File: src/rtl/digitron_capture.sv
// Captures a six-digit multiplexed 7-segment display (active-low CS, active-high segments) as hex.
// Define DIGITRON_CAPTURE_TIMEOUT_EN to build the optional no-activity watchdog.
module digitron_capture #(
  parameter int unsigned STABLE_CYC  = 4,
  parameter int unsigned TIMEOUT_CYC = 1_000_000
) (
  input  logic        CLK,
  input  logic        RSTn,
  input  logic [7:0]  Seg_In,
  input  logic [5:0]  CS_In,
  input  logic        Clear,
  output logic [23:0] Hex_SixNum_Out,
  output logic        Frame_Valid,
  output logic [5:0]  Digit_Mask,
  output logic        Locked,
  output logic        Err_Seg,
  output logic        Err_CS,
  output logic        Timeout
);

  if (STABLE_CYC < 1 || TIMEOUT_CYC < 1) begin : g_param_chk
    $error("STABLE_CYC and TIMEOUT_CYC must be at least 1");
  end

  localparam int unsigned CntW = $clog2(STABLE_CYC + 1);
  localparam logic [CntW-1:0] CntMax = CntW'(STABLE_CYC);
  localparam logic [CntW-1:0] CntAcc = CntW'(STABLE_CYC - 1);

  logic [13:0]     sync1_q, sync2_q;
  logic [1:0]      vld_q;
  logic [CntW-1:0] cnt_q, cnt_d;
  logic            acc_q, acc_d;
  logic [5:0]      acc_cs_q;
  logic [6:0]      acc_seg_q;

  logic [23:0] shadow_q, shadow_d, shadow_wr;
  logic [23:0] hex_q, hex_d;
  logic [5:0]  mask_q, mask_d, mask_wr;
  logic        fv_q, fv_d, locked_q, locked_d;
  logic        eseg_q, eseg_d, ecs_q, ecs_d;
  logic [5:0]  cs_sel;
  logic        cs_blank, cs_onehot, seg_ok;
  logic [3:0]  nib;

  // cnt_q == STABLE_CYC-1 means the synchronized sample has been seen STABLE_CYC times in a row;
  // vld_q keeps the reset contents of the synchronizer from being accepted.
  always_comb begin
    cnt_d = cnt_q;
    if (sync1_q != sync2_q) begin
      cnt_d = '0;
    end else if (cnt_q != CntMax) begin
      cnt_d = cnt_q + 1'b1;
    end
    acc_d = vld_q[1] && (cnt_q == CntAcc);
  end

  always_ff @(posedge CLK or negedge RSTn) begin
    if (!RSTn) begin
      sync1_q   <= '0;
      sync2_q   <= '0;
      vld_q     <= '0;
      cnt_q     <= '0;
      acc_q     <= 1'b0;
      acc_cs_q  <= '0;
      acc_seg_q <= '0;
    end else begin
      sync1_q <= {CS_In, Seg_In};
      sync2_q <= sync1_q;
      vld_q   <= {vld_q[0], 1'b1};
      cnt_q   <= cnt_d;
      acc_q   <= acc_d;
      if (acc_d) begin
        acc_cs_q  <= sync2_q[13:8];
        acc_seg_q <= sync2_q[6:0];
      end
    end
  end

  always_comb begin
    seg_ok = 1'b1;
    nib    = 4'h0;
    case (acc_seg_q)
      7'h3F: nib = 4'h0;
      7'h06: nib = 4'h1;
      7'h5B: nib = 4'h2;
      7'h4F: nib = 4'h3;
      7'h66: nib = 4'h4;
      7'h6D: nib = 4'h5;
      7'h7D: nib = 4'h6;
      7'h07: nib = 4'h7;
      7'h7F: nib = 4'h8;
      7'h6F: nib = 4'h9;
      7'h77: nib = 4'hA;
      7'h7C: nib = 4'hB;
      7'h39: nib = 4'hC;
      7'h5E: nib = 4'hD;
      7'h79: nib = 4'hE;
      7'h71: nib = 4'hF;
      default: seg_ok = 1'b0;
    endcase
  end

  always_comb begin
    cs_sel    = ~acc_cs_q;
    cs_blank  = (acc_cs_q == 6'h3F);
    cs_onehot = !cs_blank && ((cs_sel & (cs_sel - 6'd1)) == 6'd0);
    mask_wr   = mask_q | cs_sel;
    shadow_wr = shadow_q;
    for (int k = 0; k < 6; k++) begin
      if (cs_sel[k]) begin
        shadow_wr[4*k +: 4] = nib;
      end
    end
  end

`ifdef DIGITRON_CAPTURE_TIMEOUT_EN
  localparam int unsigned WdW = $clog2(TIMEOUT_CYC + 1);

  logic [WdW-1:0] wd_q, wd_d;
  logic           wd_hit;
  logic           to_q, to_d;

  always_comb begin
    wd_hit = !acc_q && (wd_q == WdW'(TIMEOUT_CYC - 1));
    wd_d   = wd_q;
    if (Clear || acc_q) begin
      wd_d = '0;
    end else if (wd_q != WdW'(TIMEOUT_CYC)) begin
      wd_d = wd_q + 1'b1;
    end
  end

  always_ff @(posedge CLK or negedge RSTn) begin
    if (!RSTn) begin
      wd_q <= '0;
      to_q <= 1'b0;
    end else begin
      wd_q <= wd_d;
      to_q <= to_d;
    end
  end

  assign Timeout = to_q;
`else
  assign Timeout = 1'b0;
`endif

  always_comb begin
    shadow_d = shadow_q;
    mask_d   = mask_q;
    hex_d    = hex_q;
    fv_d     = 1'b0;
    locked_d = locked_q;
    eseg_d   = eseg_q;
    ecs_d    = ecs_q;
`ifdef DIGITRON_CAPTURE_TIMEOUT_EN
    to_d     = to_q;
`endif
    if (Clear) begin
      shadow_d = '0;
      mask_d   = '0;
      hex_d    = '0;
      locked_d = 1'b0;
      eseg_d   = 1'b0;
      ecs_d    = 1'b0;
`ifdef DIGITRON_CAPTURE_TIMEOUT_EN
      to_d     = 1'b0;
`endif
    end else begin
      if (acc_q && !cs_blank) begin
        if (!cs_onehot) begin
          ecs_d = 1'b1;
        end else if (!seg_ok) begin
          eseg_d = 1'b1;
        end else begin
          shadow_d = shadow_wr;
          if (mask_wr == 6'h3F) begin
            hex_d    = shadow_wr;
            fv_d     = 1'b1;
            locked_d = 1'b1;
            mask_d   = '0;
          end else begin
            mask_d = mask_wr;
          end
        end
      end
`ifdef DIGITRON_CAPTURE_TIMEOUT_EN
      if (wd_hit) begin
        to_d     = 1'b1;
        locked_d = 1'b0;
        mask_d   = '0;
      end
`endif
    end
  end

  always_ff @(posedge CLK or negedge RSTn) begin
    if (!RSTn) begin
      shadow_q <= '0;
      mask_q   <= '0;
      hex_q    <= '0;
      fv_q     <= 1'b0;
      locked_q <= 1'b0;
      eseg_q   <= 1'b0;
      ecs_q    <= 1'b0;
    end else begin
      shadow_q <= shadow_d;
      mask_q   <= mask_d;
      hex_q    <= hex_d;
      fv_q     <= fv_d;
      locked_q <= locked_d;
      eseg_q   <= eseg_d;
      ecs_q    <= ecs_d;
    end
  end

  assign Hex_SixNum_Out = hex_q;
  assign Frame_Valid    = fv_q;
  assign Digit_Mask     = mask_q;
  assign Locked         = locked_q;
  assign Err_Seg        = eseg_q;
  assign Err_CS         = ecs_q;

endmodule

File: config.mk
export PLATFORM = asap7
export DESIGN_NAME = digitron_capture
export DESIGN_NICKNAME = d
export VERILOG_FILES = /design/src/rtl/digitron_capture.sv
export SDC_FILE = /design/constraint.sdc
export NUM_CORES = 1
export LEC_CHECK = 0
export ABC_AREA = 1
export BUFFER_PORTS_ARGS = -buffer_cell BUFx2_ASAP7_75t_R
export CORE_MARGIN = 1
export CORE_UTILIZATION = 55
export CORNER = BC
export CTS_CLUSTER_SIZE = 12
export DETAILED_ROUTE_END_ITERATION = 10
export PLACE_DENSITY = 0.73
export SYNTH_ARGS = -nofsm -noshare
export SYNTH_HDL_FRONTEND = slang
export SYNTH_SLANG_ARGS = --single-unit
File: constraint.sdc
# times in ps, capacitances in fF
create_clock -name CLK -period 345 [get_ports CLK]
set_input_delay 34.5 -clock CLK [delete_from_list [all_inputs] [get_ports CLK]]
set_output_delay 34.5 -clock CLK [all_outputs]
set_load 1 [all_outputs]
==> run summary, run 1 <==
Status: finished, final reports clean
Mapped Cells: 532
DR top layer: M5
Crit path time final: 289.9 ps
Setup tns final: 0 ps
# fillers: 760
Worst skew pair latency: 52 ps
Post-synth top flop: DFFASRHQNx1
Critical path type: reg -> reg
Crit path max fanout: 38
Non-filler cells, final: 803
Synth top area share: 49.15%
DR WL M3: 694 um
Worst r2r path cells: 9
Routed M4 length: 106 um
Slowest CP cell: DFFASRHQNx1
Cells along the critical path: NAND3x1, NOR2x1, NOR2x1, NAND2x1, NOR2x2, AOI21x1, BUFx6f, NAND3x1, OAI21x1
CP Buf/Inv Count: 1
RSZ-0062 raised after global routing: no
Synth warn: 1
Hold slack: 1.760 ps
Largest net degree at the start of global routing: 70
Core area: 143.7 sq um
PnR Total Power: 0.0006001 W
Area contributors post-synth: DFFASRHQNx1 (49%), NAND2x1 (8.3%), OAI21x1 (7.5%), NAND3x1 (6.1%), AOI21x1 (4.6%)
Worst VDD drop: 2230 uV
Hold crit path type: in -> async
Util after Layout: 65.44%
Syn Std Cell Area: 80.98 sq um
Initial detailed-routing violation count: 111
CTS buffer count: 9
Die Y: 14.13 um
Worst reg-to-reg setup slack: 55 ps
CTS tree: done
Share of cells above drive strength 1: 21.82%
First-pass GRT wire length: 2.246 mm
Drt wl/cell: 1.671 um
Arr. time, crit path: 337 ps
Hold Vio Cnt, Final: 0
Clock tree sinks: 105
Crit. Startpoint: acc_seg_q[5]
MaxCap Viol Count: 0
DRC violations left: 0
Vias per cell: 6.223
Levels on crit path: 9
Vias in the first global route: 4741
Root buf cell: BUFx4
Worst setup SP type: flop
Antenna Violating Nets Remaining: 0
Final Net Count: 728
CP required: 392 ps
Post-synth top area cell: DFFASRHQNx1
Die area: 199.7 sq um
Lkg Pwr: 43.39 nW
Fin crit share: 84.03%
CP peak stage delay: 73 ps
Fin. max-slew vios: 0
Initial Utilization: 56.35%
Synth-to-Final Area Change: 16.13%
Critical path endpoint: Hex_SixNum_Out[4]
Power per cell area: 6381 mW/mm^2
DRT M2 WL: 495 um
Worst-Margin Slew: 151.3 ps
Post_cts resized: 0
Synth cell count leaders: DFFASRHQNx1 (105), NAND2x1 (77), INVx1 (72)
Die W: 14.13 um
Final setup viols: 0
F_max: 3449 MHz
Seq/Total Area, Yosys: 49.15%
Syn_area_per_cell: 0.1522 sq um
Asr flop ratio synth: 100.0%
Reg clk slew, reported paths: 23 ps
Grt ovf: 0
#FFs+latches synth: 105
Relative slew margins: 52.71%
# diodes: 0
Synth cell types: 31
Tot GR Track Use: 8.869%
TritonRoute pass-1 iters: 4
Longest Clk Path Bufs: 2
Crit-path leading delay family: simple AND/OR/NAND/NOR gates
Count leader, synth: DFFASRHQNx1
GPL Wtd Cong: 0.5488
HPWL after detailed placement: 977.6 um
Count of standard-cell rows: 44
H-tree Lvls: 3
R2r startpoint: acc_seg_q[5]
Clk_skew: 5.295 ps
Io pins: 52
CP endpoint kind: flop
Cells after DPL: 756
Port Buf Inserts: 50
Via Count: 4997
Worst reg2reg path endpoint: Hex_SixNum_Out[4]
Total wire length: 1.342 mm
[flip-flops by register name (all words and copies together), names as in the netlist]
name            flops
acc_q               1
Err_CS              1
sync2_q            14
acc_seg_q           7
acc_cs_q            6
Frame_Valid         1
Err_Seg             1
shadow_q           24
Hex_SixNum_Out     24
vld_q               2
Locked              1
Digit_Mask          6
cnt_q               3
sync1_q            14
[area by class of cell]
class	count	area [sq um]	area share (%)
Sequential cell	105	39.80	42.33
Tie cell	107	4.680	4.977
Clock inverter	5	0.4520	0.4806
Clock buffer	10	1.152	1.225
Inverter	78	3.499	3.721
Timing Repair Buffer	92	7.028	7.473
Multi-Input combinational cell	318	34.86	37.07
Tap cell	88	2.566	2.729
[through the flow]
stage                     setup slack [ps]  area [sq um]
final                                55.10         94.04
after global routing                 47.66         94.04
after CTS                            67.80         93.75
after detailed placement             71.92         90.10
after global placement               75.70         90.10
after floorplan                      102.4         85.57
[how the worst min path moves through the flow]
stage	from	to
3_3_place_gp	vld_q[0]	vld_q[1]
4_1_cts	RSTn	Hex_SixNum_Out[23]
2_1_floorplan	RSTn	Digit_Mask[0]
3_5_place_dp	vld_q[0]	vld_q[1]
6_report	RSTn	Hex_SixNum_Out[23]
5_1_grt	CS_In[4]	sync1_q[12]
[worst register-to-register path, stage delays in order (launching register included)]
cell and delay, ps:
DFFASRHQNx1 73, NAND3x1 38, NOR2x1 21, NOR2x1 16, NAND2x1 12, NOR2x2 21, AOI21x1 15, BUFx6f 25
NAND3x1 55, OAI21x1 11
[layer usage]
layer / vias to the layer above / track usage [%]
M1: 1925 / -
M4: 40 / 2.509
M6: 0 / 0
M7: - / 0
M2: 2809 / 19.32
M3: 223 / 18.40
M5: 0 / 3.189
[repair_timing]
| item | 4_1_cts | 5_1_grt |
|---|---|---|
| hold buffers | 28 | 4 |
| setup buffers | 0 | 0 |
| endpoints found under the hold margin | 14 | 4 |
[power breakdown]
group          total (W)  switching (W)  internal, W
clock           0.000249       0.000156    0.0000925
sequential      0.000289     0.00000516     0.000283
combinational  0.0000630      0.0000383    0.0000247
total           0.000600       0.000200     0.000401
[placed cells by master, fill, tap and decap left out, types with 15 or more instances in the layout]
cell         instances
OA21x2              15
INVx1               72
NAND3x1             31
BUFx2               82
NAND2x1             77
AOI21x1             32
NOR2x1              42
AO21x1              26
DFFASRHQNx1        105
TIEHIx1            106
OAI21x1             52
[kinds of logic (layout without fill, tap and decap cells)]
kind of cell              count (synthesis)  count (layout)  share of synthesized area [%]
AOI/OAI and AO/OA                       133             133                          18.31
buffers and inverters                   107             185                          7.688
DFF                                     105             105                          49.15
and+or+nand+nor                         170             170                          21.77
other                                     2             107                         0.1080
xor gates and xnor gates                 15              15                          2.971
Note: power is estimated with default switching activity, not from simulation.
==> run 2: changes to the inputs <==
- clock period: 345 -> 280 ps (I/O delays scaled with it)
==> run summary, run 2 (same netlist as run 1, synthesis figures left out) <==
Status: finished, final reports clean
Root buf cell: BUFx4
Commonest non-fill, non-tap cell in the layout: TIEHIx1
CTS tree: done
Cells along the critical path: INVx2, NAND3x1, NOR2x1, NOR2x1, NAND2x1, NOR2x1, AOI21x1, BUFx6f, NAND3x1, OAI21x1
Sequential cell area: 39.80 sq um
Final Net Count: 747
Hold crit path type: in -> async
Die W: 14.13 um
Core area: 143.7 sq um
Vias in the first global route: 4906
Slowest CP cell: DFFASRHQNx1
Reg clk slew, reported paths: 23 ps
Longest Clk Path Bufs: 2
Arr. time, crit path: 305 ps
Relative slew margins: 61.91%
CP most frequent cell: NOR2x1
MaxCap Viol Count: 0
Worst VDD drop: 3352 uV
Crit path max fanout: 34
Most frequent cells in the layout: TIEHIx1 (106), DFFASRHQNx1 (105), BUFx2 (93), NAND2x1 (77), INVx1 (72)
CP required: 325 ps
Worst-Margin Slew: 121.9 ps
Fin. max-slew vios: 0
Die area: 199.7 sq um
CP Buf/Inv Count: 2
Drt wl/cell: 1.659 um
Share of cells above drive strength 1: 23.84%
Vias per cell: 6.201
Initial Utilization: 56.35%
Setup tns final: 0 ps
F_max: 3836 MHz
Initial detailed-routing violation count: 67
Clock tree sinks: 105
Fin crit share: 93.10%
CTS buffer count: 9
DRC violations left: 0
Crit path time final: 260.7 ps
TritonRoute pass-1 iters: 3
Worst setup SP type: flop
Tot GR Track Use: 8.878%
Antenna Violating Nets Remaining: 0
Port Buf Inserts: 50
Lkg Pwr: 45.64 nW
HPWL after detailed placement: 1.006 mm
Crit-path leading delay family: simple AND/OR/NAND/NOR gates
Io pins: 52
GPL Wtd Cong: 0.5392
Final setup viols: 0
Worst skew pair latency: 50 ps
Post_cts resized: 0
RSZ-0062 raised after global routing: no
Clk_skew: 4.050 ps
Largest net degree at the start of global routing: 41
Via Count: 5097
CP endpoint kind: flop
Synth-to-Final Area Change: 18.67%
Grt ovf: 0
Post CTS Setup Buffer Count: 0
First-pass GRT wire length: 2.274 mm
# diodes: 0
Count of standard-cell rows: 44
Hold Vio Cnt, Final: 0
Critical path type: reg -> reg
Multi-input gate area: 34.86 sq um
CP peak stage delay: 67 ps
Power per cell area: 8353 mW/mm^2
H-tree Lvls: 3
# fillers: 738
Die Y: 14.13 um
Total wire length: 1.364 mm
Non-filler cells, final: 822
Cells after DPL: 764
[run 2: cell types whose count changed in the layout (fill, tap and decap cells not counted), sizes merged]
cell	previous run	this run
BUF	102	124
INV	83	80
[run 2: layout make-up]
class                   instances  share of cell area (%)
clock buffers                  13                   1.927
clock inverters                 2                  0.1972
inverters                      78                   3.641
multi-input cells             318                   36.28
flip-flops and latches        105                   41.42
well taps                      88                   2.670
tie cells                     107                   4.870
repair buffers                111                   8.997
[run 2: stage by stage]
stage | setup WS, ps | utilization (%) | instance area [sq um] | hold WS, ps | power (W)
floorplan | 37.40 | - | 85.57 | 11.10 | 0.0004146
global placement | 36.62 | 63.27 | 90.92 | 29.06 | 0.0004342
detailed placement | 29.48 | 63.27 | 90.92 | 29.11 | 0.0004354
CTS | 25.92 | 66.87 | 96.10 | 8.074 | 0.0008045
global route | 10.39 | 66.87 | 96.10 | 7.436 | 0.0008250
finish | 19.33 | 66.87 | 96.10 | 7.108 | 0.0008027
[run 2: power by group]
part           internal, W  switching [W]
clock             0.000179       0.000186
sequential        0.000349     0.00000647
combinational    0.0000337      0.0000485
[run 2: worst paths after layout]
path | start | to | slack, ps | cells after the start
max in group asynchronous | RSTn | acc_seg_q[5] | 199 | 3
min in group CLK | CS_In[0] | sync1_q[8] | 10 | 4
worst max register to register | acc_seg_q[4] | Hex_SixNum_Out[20] | 19 | 10
worst min register to register | vld_q[0] | vld_q[1] | 32 | 1
worst min-delay path | RSTn | Hex_SixNum_Out[23] | 7 | 2
worst max-delay path | acc_seg_q[4] | Hex_SixNum_Out[20] | 19 | 10
[run 2: layer usage]
| layer | track usage, % | up-vias | wire (um) |
|---|---|---|---|
| M7 | 0 | - | 0 |
| M6 | 0 | 0 | 0 |
| M5 | 2.577 | 0 | 38 |
| M4 | 2.509 | 39 | 97 |
| M3 | 18.75 | 205 | 715 |
| M2 | 19.49 | 2890 | 512 |
| M1 | - | 1963 | - |
[run 2: repair_timing]
action,CTS,global route
hold buffers,43,0
endpoints found under the setup margin,0,0
endpoints found under the hold margin,25,0
==> run 3: changes to the inputs <==
- CORE_ASPECT_RATIO: not set -> 0.7
- MAX_ROUTING_LAYER: not set -> M5
==> run summary, run 3 (same netlist as run 1, synthesis figures left out) <==
Status: finished, final reports clean
Startpoint of the worst hold path: Seg_In[2]
Die area: 200.5 sq um
Worst setup SP type: flop
Util after Layout: 66.49%
Crit. Startpoint: acc_seg_q[5]
Via Count: 5192
HPWL after detailed placement: 1.041 mm
Worst reg2reg path endpoint: Hex_SixNum_Out[15]
Antenna Violating Nets Remaining: 0
Grt ovf: 0
Largest net degree at the start of global routing: 53
PnR Total Power: 0.0007857 W
Worst skew pair latency: 51 ps
Most frequent cells in the layout: TIEHIx1 (106), DFFASRHQNx1 (105), BUFx2 (95), NAND2x1 (77), INVx1 (72)
Slowest CP cell: DFFASRHQNx1
CP endpoint kind: flop
Fin crit share: 94.34%
Power per cell area: 8173 mW/mm^2
Die W: 16.50 um
DRT M2 WL: 570 um
Min-Delay Endpoint: sync1_q[2]
Commonest non-fill, non-tap cell in the layout: TIEHIx1
Critical path type: reg -> reg
Initial Utilization: 56.01%
Final setup viols: 0
Io pins: 52
CP peak stage delay: 74 ps
DRC violations left: 0
F_max: 3786 MHz
Arr. time, crit path: 301 ps
First-pass GRT wire length: 2.392 mm
RSZ-0062 raised after global routing: no
TritonRoute pass-1 iters: 4
Final Net Count: 747
Hold Path Depth: 4
Post_cts resized: 0
Clk_skew: 4.538 ps
Relative slew margins: 69.35%
Reg clk slew, reported paths: 25 ps
GPL Wtd Cong: 0.6636
Crit path max fanout: 30
Routed M4 length: 128 um
Clock tree sinks: 105
H-tree Lvls: 3
CTS tree: done
Total wire length: 1.438 mm
Drt wl/cell: 1.778 um
Tot GR Track Use: 12.09%
Root buf cell: BUFx4
Cells along the critical path: NAND3x1, INVx1, NAND2x1, NAND2x1, NOR2x1, NAND2x1, OAI21x1, OAI21x1, BUFx6f, OAI21x1
CTS buffer count: 9
CP required: 317 ps
Worst reg-to-reg setup slack: 16 ps
Lkg Pwr: 45.22 nW
Count of standard-cell rows: 37
Synth-to-Final Area Change: 18.71%
MaxCap Viol Count: 0
# diodes: 0
Initial detailed-routing violation count: 82
Setup tns final: 0 ps
Worst-Margin Slew: 98.08 ps
DR WL M3: 699 um
Worst VDD drop: 2948 uV
Longest Clk Path Bufs: 2
Worst r2r path cells: 10
Core area: 144.6 sq um
Fin. max-slew vios: 0
Hold Vio Cnt, Final: 0
Share of cells above drive strength 1: 23.95%
Port Buf Inserts: 50
Vias per cell: 6.418
Crit path time final: 264.2 ps
R2r startpoint: acc_seg_q[5]
Hold crit path type: in -> reg
Die Y: 12.15 um
Vias in the first global route: 4918
==> run 3: changes by cell type in the layout (fill, tap and decap cells not counted), sizes merged <==
cell     before  now
CKINVDC       0    3
BUF         124  122
==> run 3: critical path, delay by kind of cell (launching register included) <==
| kind | cells | cell delay, ps |
|---|---|---|
| flip-flops | 1 | 74 |
| buffers and inverters | 2 | 43 |
| AND/OR/NAND/NOR | 5 | 82 |
| AO/OA/AOI/OAI | 3 | 38 |
==> run 3: timing repair <==
action	4_1_cts	5_1_grt
hold buffers	44	1
hold endpoints to repair	29	1
setup buffers	0	0
==> run 3: power breakdown <==
| group | switching (W) | internal [W] |
|---|---|---|
| logic | 0.0000487 | 0.0000336 |
| clock network | 0.000211 | 0.000137 |
| registers | 0.00000651 | 0.000349 |
| total | 0.000266 | 0.000519 |
==> run 3: how the worst max path moves through the flow <==
stage	to	slack, ps
2_1_floorplan	Frame_Valid	37
3_3_place_gp	Hex_SixNum_Out[12]	27
3_5_place_dp	Hex_SixNum_Out[8]	22
4_1_cts	Hex_SixNum_Out[8]	19
5_1_grt	Hex_SixNum_Out[8]	7
6_report	Hex_SixNum_Out[15]	16
==> run 3: area by class of cell <==
cell class | instances | area [sq um]
Tap cell | 74 | 2.158
Multi-Input combinational cell | 318 | 34.86
Tie cell | 107 | 4.680
Sequential cell | 105 | 39.80
Timing Repair Buffer | 111 | 8.558
Fill cell | 733 | 48.45
Clock inverter | 5 | 1.239
Clock buffer | 11 | 1.327
Inverter | 78 | 3.499
==> run 3: metal layers <==
metal / global-route usage [%] / share of wire [%]
M7: - / 0
M6: - / 0
M5: 2.292 / 2.8
M4: 2.549 / 8.9
M3: 17.95 / 49
M2: 22.95 / 40
==> run 3: through the flow <==
stage,setup WS (ps),cells,hold slack (ps),instance area [sq um]
after floorplan,37.40,637,11.10,85.57
after global placement,26.80,748,29.05,90.28
after detailed placement,22.20,748,29.12,90.28
after CTS,19.49,808,5.961,96.05
after global routing,7.264,809,5.396,96.13
final,15.84,809,8.308,96.13
